--- src/rtl/ln_iter_if.sv ---
// Operand/result handshake bundle for ln_iter: valid/ready on the operand side
// and on the result side. The slave modport is the unit, the master its driver.
interface ln_iter_if;
  logic        in_valid;
  logic        in_ready;
  logic [31:0] x;
  logic        out_valid;
  logic        out_ready;
  logic [31:0] result;
  logic [1:0]  err;

  modport master (
    output in_valid, x, out_ready,
    input  in_ready, out_valid, result, err
  );

  modport slave (
    input  in_valid, x, out_ready,
    output in_ready, out_valid, result, err
  );
endinterface

--- src/rtl/ln_iter.sv ---
// Iterative float32 natural log: log2 mantissa bits by repeated squaring, scaled by ln2.
// Optional LN_ITER_ROUND_EN switches the final mantissa from truncation to round-to-nearest.
module ln_iter #(
  parameter int ITER = 23
) (
  input  logic       clk,
  input  logic       rst_n,
  ln_iter_if.slave   bus
);

  localparam int          LW  = ITER + 8;   // {e, frac} width
  localparam int          PW  = ITER + 39;  // |L| * ln2 product width
  localparam logic [31:0] LN2 = 32'hB172_17F8;

  typedef enum logic [2:0] {S_IDLE, S_ITER, S_SCALE, S_NORM, S_DONE} state_t;
  typedef enum logic [1:0] {ERR_OK = 2'b00, ERR_INVALID = 2'b01, ERR_ZERO = 2'b10} err_t;

  state_t          state;
  logic            in_ready_q;
  logic            out_valid_q;
  logic [31:0]     result_q;
  logic [1:0]      err_q;
  logic [23:0]     m;
  logic [ITER-1:0] frac;
  logic [4:0]      k;
  logic [7:0]      e;
  logic            s;
  logic [PW-1:0]   p_reg;

  assign bus.in_ready  = in_ready_q;
  assign bus.out_valid = out_valid_q;
  assign bus.result    = result_q;
  assign bus.err       = err_q;

  // Operand fields
  logic        x_sign;
  logic [7:0]  x_exp;
  logic [22:0] x_mant;
  assign x_sign = bus.x[31];
  assign x_exp  = bus.x[30:23];
  assign x_mant = bus.x[22:0];

  // Squaring step: sq_hi holds bits [47:23] of m*m (Q2.46)
  logic [24:0] sq_hi;
  logic [23:0] m_next;
  assign sq_hi  = 25'(({24'd0, m} * {24'd0, m}) >> 23);
  assign m_next = sq_hi[24] ? sq_hi[24:1] : sq_hi[23:0];

  // Scale: L = {e, frac} is log2(x) in signed Q8.ITER
  logic [LW-1:0] l_val;
  logic [LW-1:0] l_abs;
  logic [PW-1:0] p_next;
  assign l_val  = {e, frac};
  assign l_abs  = l_val[LW-1] ? -l_val : l_val;
  assign p_next = PW'(l_abs) * PW'(LN2);

  // Leading-one position of P; the highest set bit wins
  logic [5:0] lead;
  always_comb begin
    // NOTE: every always_comb output gets a default first so no latch is inferred.
    lead = '0;
    for (int i = 0; i < PW; i++) begin
      if (p_reg[i]) lead = 6'(i);
    end
  end

  logic [5:0]  shamt;
  logic [7:0]  exp_n;
  logic [22:0] mant_n;
  logic [31:0] norm_word;
  assign shamt = 6'(PW - 1) - lead;

`ifdef LN_ITER_ROUND_EN
  logic [23:0] top;    // 23 mantissa bits followed by the first dropped bit
  logic [23:0] mant_r;
  assign top    = 24'((p_reg << shamt) >> (PW - 25));
  assign mant_r = {1'b0, top[23:1]} + {23'd0, top[0]};
  always_comb begin
    exp_n  = 8'(lead) + 8'(95 - ITER);
    mant_n = mant_r[22:0];
    if (mant_r[23]) begin
      mant_n = '0;
      exp_n  = exp_n + 8'd1;
    end
  end
`else
  assign exp_n  = 8'(lead) + 8'(95 - ITER);
  assign mant_n = 23'((p_reg << shamt) >> (PW - 24));
`endif

  assign norm_word = (p_reg == '0) ? 32'h0000_0000 : {s, exp_n, mant_n};

  always_ff @(posedge clk or negedge rst_n) begin
    // NOTE: sequential state uses non-blocking assignments only, so every register
    // sees the pre-edge values of the others regardless of statement order.
    if (!rst_n) begin
      state       <= S_IDLE;
      in_ready_q  <= 1'b1;
      out_valid_q <= 1'b0;
      result_q    <= '0;
      err_q       <= ERR_OK;
      m           <= '0;
      frac        <= '0;
      k           <= '0;
      e           <= '0;
      s           <= 1'b0;
      p_reg       <= '0;
    end else begin
      case (state)
        S_IDLE: begin
          if (bus.in_valid) begin
            in_ready_q <= 1'b0;
            if (x_exp == 8'h00) begin
              // Zero and denormals of either sign are flushed to ln(0)
              result_q <= 32'hFF80_0000;
              err_q    <= ERR_ZERO;
              state    <= S_DONE;
            end else if ((x_exp == 8'hFF && x_mant != '0) || x_sign) begin
              result_q <= 32'h7FC0_0000;
              err_q    <= ERR_INVALID;
              state    <= S_DONE;
            end else if (x_exp == 8'hFF) begin
              result_q <= 32'h7F80_0000;
              err_q    <= ERR_OK;
              state    <= S_DONE;
            end else begin
              e     <= x_exp - 8'd127;
              m     <= {1'b1, x_mant};
              frac  <= '0;
              k     <= '0;
              state <= S_ITER;
            end
          end
        end

        S_ITER: begin
          m    <= m_next;
          frac <= {frac[ITER-2:0], sq_hi[24]};
          k    <= k + 5'd1;
          if (k == 5'(ITER - 1)) state <= S_SCALE;
        end

        S_SCALE: begin
          p_reg <= p_next;
          s     <= l_val[LW-1];
          state <= S_NORM;
        end

        S_NORM: begin
          result_q    <= norm_word;
          err_q       <= ERR_OK;
          out_valid_q <= 1'b1;
          state       <= S_DONE;
        end

        S_DONE: begin
          // Special cases arrive here with out_valid low and raise it one edge later
          if (!out_valid_q) begin
            out_valid_q <= 1'b1;
          end else if (bus.out_ready) begin
            out_valid_q <= 1'b0;
            in_ready_q  <= 1'b1;
            state       <= S_IDLE;
          end
        end

        default: state <= S_IDLE;
      endcase
    end
  end

endmodule
--- src/flat_wrapper.sv ---
// flat-port wrapper written by rule: the top's interface ports become plain ports
module ln_iter_flat 
#(
  parameter int ITER = 23
)
  (clk, rst_n, bus_in_valid, bus_x, bus_out_ready, bus_in_ready, bus_out_valid, bus_result, bus_err);
  ln_iter_if bus_i ();
  input  logic clk;
  input  logic rst_n;
  input wire logic [$bits(bus_i.in_valid)-1:0] bus_in_valid;
  input wire logic [$bits(bus_i.x)-1:0] bus_x;
  input wire logic [$bits(bus_i.out_ready)-1:0] bus_out_ready;
  output wire logic [$bits(bus_i.in_ready)-1:0] bus_in_ready;
  output wire logic [$bits(bus_i.out_valid)-1:0] bus_out_valid;
  output wire logic [$bits(bus_i.result)-1:0] bus_result;
  output wire logic [$bits(bus_i.err)-1:0] bus_err;
  assign bus_i.in_valid = bus_in_valid;
  assign bus_i.x = bus_x;
  assign bus_i.out_ready = bus_out_ready;
  assign bus_in_ready = bus_i.in_ready;
  assign bus_out_valid = bus_i.out_valid;
  assign bus_result = bus_i.result;
  assign bus_err = bus_i.err;
  ln_iter #(.ITER(ITER)) u_core (.clk(clk), .rst_n(rst_n), .bus(bus_i));
endmodule
--- config.mk ---
export PLATFORM = asap7
export DESIGN_NAME = ln_iter_flat
export DESIGN_NICKNAME = d
export VERILOG_FILES = /design/src/rtl/ln_iter_if.sv /design/src/rtl/ln_iter.sv /design/src/flat_wrapper.sv
export SDC_FILE = /design/constraint.sdc
export NUM_CORES = 2
export LEC_CHECK = 0
export BUFFER_PORTS_ARGS = -buffer_cell BUFx2_ASAP7_75t_R
export CAP_MARGIN = 40
export CORE_ASPECT_RATIO = 1.1
export CORE_MARGIN = 1
export CORE_UTILIZATION = 70
export CORNER = TC
export CTS_BUF_LIST = BUFx8_ASAP7_75t_R BUFx16f_ASAP7_75t_R
export DETAILED_ROUTE_END_ITERATION = 16
export PLACE_DENSITY = 0.95
export SYNTH_ARGS = -nofsm -noshare
export SYNTH_HDL_FRONTEND = slang
export SYNTH_SLANG_ARGS = --single-unit
--- constraint.sdc ---
# times in ps, capacitances in fF
create_clock -name clk -period 2040 [get_ports clk]
set_input_delay 408 -clock clk [delete_from_list [all_inputs] [get_ports clk]]
set_output_delay 408 -clock clk [all_outputs]
set_load 5 [all_outputs]
* After elaboration in Yosys (flattened, before gate mapping)
Cells that the tools add are included.
** Operators by class
- Add/subtract/negate cells :: 5
- Multiply operators :: 2
- Div/mod/pow operators :: 0
- Magnitude comparators :: 0
- Equal/unequal tests :: 14
- Shift operators :: 1
- Muxes and demuxes :: 102
- Bitwise operators :: 3
- Reductions and logical operators :: 15
** Operator list (number)
- $mux 6 :: 58
- $mux 32 :: 5
- $mux 24 :: 5
- $mux 23 :: 4
- $pmux 32 s2 :: 1
- $logic_not 62->1 :: 1
- $shl 62x6->61 :: 1
- $mul 31x29->59 const B :: 1
- $mul 24x24->48 :: 1
- $pmux 24 s2 :: 1
- $pmux 23 s2 :: 1
- $mux 31 :: 1
- $neg 31->31 :: 1
- $reduce_bool 23->1 :: 1
- $mux 3 :: 7
- $mux 5 :: 4
- $pmux 3 s5 :: 1
- $mux 2 :: 5
- $ne 2x2->1 const B :: 5
- $pmux 5 s2 :: 1
- $reduce_and 5->1 :: 2
- $add 6x7->8 const B :: 1
- $eq 8x8->1 const B :: 1
- $logic_not 8->1 :: 1
- 19 further kinds :: 32
** Storage, ports and cells
- Register bits after elaboration :: 159
- Bits in latches :: 0
- Bits in writable memories :: 0
- Memory bits (read-only) :: 0
- Bits of input ports :: 36
- Output and inout port bits :: 36
- Memories kept :: 0

* Logic depth before layout (Yosys ltp)
- Word-level depth :: 63
- Depth in mapped cells :: 40

* Least setup slack after synthesis
No wires, ideal clock.
- Kind :: reg-to-reg
- Start point :: reg u_core.frac[3]
- End point :: reg u_core.p_reg[61]
- Setup time :: 8.5 ps
- Arrival time :: 1438.1 ps
- Path slack :: 593.4 ps
- Cell stages (with the launch flop) :: 37
- Buffers on the path :: 2
- Period minus slack after synthesis :: 1446.6 ps
- Cell sequence :: DFFASRHQNx1 BUFx6f AND5x2 AND5x2 BUFx6f AND3x1 AND2x2 AND3x1 AO21x1 XOR2x2 INVx1 FAx1 XNOR2x2 XNOR2x2 FAx1 INVx1 FAx1 INVx1 FAx1 FAx1 INVx1 FAx1 FAx1 XOR2x2 AND2x2 OA211x2 NOR2x1 AO21x1 AOI22x1 AO21x1 AO21x1 AO21x1 AO21x1 OA21x2 MAJx2 OA211x2 OA22x2
** On the way
- Word-level cells in the longest chain between the ends :: 3
** RTL lines
- start: declaration :: line ln_iter.sv:24 : logic [ITER-1:0] frac;
- start signal: assignment :: line ln_iter.sv:138 : frac <= {frac[ITER-2:0], sq_hi[24]};
- $neg 31->31 :: line ln_iter.sv:54 : assign l_abs = l_val[LW-1] ? -l_val : l_val;
- $mux 31 * :: line ln_iter.sv:54
- $mul 31x29->59 * :: line ln_iter.sv:55 : assign p_next = PW'(l_abs) * PW'(LN2);
- end signal: assignment :: line ln_iter.sv:144 : p_reg <= p_next;
- end: declaration :: line ln_iter.sv:28 : logic [PW-1:0] p_reg;
Mark *: on every way between the ends. The rest lies on a longest branch, timed or not.
A chain may end at the register's enable or synchronous reset.

* Worst setup path in the final report
- Start point :: reg u_core.frac[0]
- End point :: reg u_core.p_reg[61]
The elaborated chain is that of the path after synthesis.

==> flow_summary.ini <==
[run_status]
outcome = finished clean

[routing]
drtPass1Iterations = 7
antenna_left = 0
routed_via_density = 8.43
wl_m2_um = 3670
drtIter0Drc = 1352
route.detailed.drc = 0
routedWlPerCell_um = 2.74
drt_wl_total_um = 15000
wl_m3_um = 7820
vias = 46200
wl_m4_um = 2630

[clock_network]
cts-root-buf = BUFx8
clk_pin_slew_ps = 14
ctsHoldBuffers = 0
cts_resized = 0
cts_tree = built
cts.path.max_buffers = 2
clk_latency_ps = 92
cts_inserted_buffers = 17
cts_setup_buffers = 0
cts_max_level = 4
clock_sinks = 159

[worst_setup_path]
crit_required_ps = 2114
arrival_ps = 1753
critPathLaunchType = flip-flop
crit_type = reg -> reg
crit_path_frequent_cell = FAx1
cp_top_family = adder cells
crit_buf_inv = 3
crit_fanout = 17
r2r_slack_ps = 361
slowest_stage = FAx1
rr_startpoint = u_core.frac[0]
timing.rr.end = u_core.p_reg[61]
cp_slowest_stage_delay_ps = 169
reg2regPathDepth = 32
worst_setup_path_end_kind = flip-flop

[floorplan]
die_h_um = 32.9
die_area_um2 = 991
die_x_um = 30.1
core-area_um2 = 863
rows = 114
num_io_pins = 72
initial_core_util = 0.705

[final_layout]
largest_reg_flops = 59
stdcell_area_um2 = 622
diodes = 0
multiInputGateArea_um2 = 485
fin_nets = 5825
fillerInstances = 3345
synthToLayoutAreaGrowth_pct = 2.22
drive_above_1_share = 0.332
ff_latch_area_um2 = 60.3

[logic_synthesis]
syn_inst = 5148
syn_area_per_cell_um2 = 0.118
synth_xor_area_frac = 0.187
syn_area_um2 = 608
synth_adder_area_share = 0.242
yosysSeqAreaShare = 0.0991
synthArstFlopShare = 1.00
yosys.area_share.simple = 0.208
yosys_warnings = 1
ys_types = 50
synth_compound_area_frac = 0.162
ys_ff_latch = 159
synth_comb_area_leader = adder cells
synth_flop_cell = DFFASRHQNx1

[sta]
fin_crit_sh = 0.823
relSlewSlack = 0.253
hold_viol = 0
setup_viol = 0
worst_slew_pin_slew_ps = 239
finalSetupTns_ps = 0
rsz0062_at_grt = no
min_period_ps = 1679
drv_slew = 0
clock-skew-final_ps = 15.7
fmax_ghz = 0.596

[global_route]
track_usage = 0.183
overflow = 0
grt_pass1_vias = 43500
grt_pass1_wl_um = 23100
grt_max_degree = 78

[placement]
hpwl_um = 11800
port_buffers = 71
gp_congestion = 0.662
detailed_place.area_um2 = 613

[hold_path]
whs_path_depth = 1
hold_end = u_core.bus.result[30]
hp-start = u_core.bus.result[30]
hold_path_class = reg -> reg

[flow_run]
cap_violations = 0
## stage by stage
step | hold slack [ps] | std cells | worst slack, ps | util
4_1_cts | 57.6 | 5476 | 397 | 0.719
3_3_place_gp | 57.1 | 5445 | 468 | 0.710
6_report | 57.8 | 5479 | 361 | 0.721
5_1_grt | 59.3 | 5479 | 328 | 0.721
2_1_floorplan | 55.2 | 5306 | 593 | -
3_5_place_dp | 58.0 | 5446 | 427 | 0.711
## cells in the mapped netlist (all sizes together) (4+ instances only)
library cell / count / area share
INV: 982 / 0.071
FA: 607 / 0.20
XNOR2: 490 / 0.13
NOR2: 384 / 0.055
BUF: 261 / 0.032
AO21: 246 / 0.035
AND2: 237 / 0.034
NAND2: 227 / 0.033
XOR2: 218 / 0.057
MAJ: 177 / 0.038
OA21: 165 / 0.028
AND3: 160 / 0.023
DFFASRHQN: 159 / 0.099
OR2: 122 / 0.018
OR3: 118 / 0.017
OA211: 112 / 0.021
AND4: 72 / 0.012
AOI21: 69 / 0.013
OAI21: 55 / 0.011
OR4: 42 / 0.0070
OAI22: 34 / 0.0082
AO221: 28 / 0.0067
AO22: 23 / 0.0050
AO32: 23 / 0.0044
AOI211: 21 / 0.0060
AOI22: 20 / 0.0048
AND5: 18 / 0.0043
OA22: 16 / 0.0038
AO211: 8 / 0.0031
AOI221: 8 / 0.0027
NOR3: 8 / 0.0021
OA31: 7 / 0.0025
OA33: 7 / 0.0017
OR5: 7 / 0.0013
AO31: 5 / 0.0019
OA222: 4 / 0.0012
## per-layer routing
metal / share of wire / vias up / GRT usage
M7: 0.00093 / - / 0.00140
M6: 0.0021 / 12 / 0.00144
M5: 0.055 / 29 / 0.0642
M4: 0.18 / 740 / 0.0563
M3: 0.52 / 5266 / 0.395
M2: 0.24 / 25200 / 0.376
M1: - / 14900 / -
## layout by cell type, fill, tap and decap left out, drive strengths merged, types with 159 or more instances in the layout
master | Yosys | final
AO21 | 246 | 246
MAJ | 177 | 177
NAND2 | 227 | 227
XOR2 | 218 | 218
OA21 | 165 | 165
NOR2 | 384 | 384
AND2 | 237 | 237
TIEHI | 1 | 159
XNOR2 | 490 | 490
FA | 607 | 607
INV | 982 | 992
AND3 | 160 | 160
DFFASRHQN | 159 | 159
## worst max-delay path by stage
stage / start / endpoint / slack, ps / depth (start not counted)
after floorplan: u_core.frac[3] / u_core.p_reg[61] / 593 / 36
after global placement: u_core.frac[0] / u_core.p_reg[59] / 468 / 33
after detailed placement: u_core.frac[0] / u_core.p_reg[61] / 427 / 33
after CTS: u_core.frac[0] / u_core.p_reg[61] / 397 / 32
after global routing: u_core.frac[0] / u_core.p_reg[59] / 328 / 32
final: u_core.frac[0] / u_core.p_reg[61] / 361 / 32
## kinds of logic after synthesis
family,Yosys count
XOR/XNOR,708
AO/OA/AOI/OAI,855
AND/OR/NAND/NOR,1398
other,1
adder cells (fa/ha/maj),784
buffers and inverters,1243
flip-flops,159
## area by class of cell
cell class | instances | share of cell area
Clock buffer | 17 | 0.00854
Clock inverter | 13 | 0.00312
Tie cell | 159 | 0.0112
Tap cell | 286 | 0.0134
Multi-Input combinational cell | 3745 | 0.781
Timing Repair Buffer | 118 | 0.0170
Sequential cell | 159 | 0.0970
Inverter | 982 | 0.0691
Power is left out: the tool's default activity adds up to more than one toggle a clock period on the data nets, which glitch-free logic cannot reach.
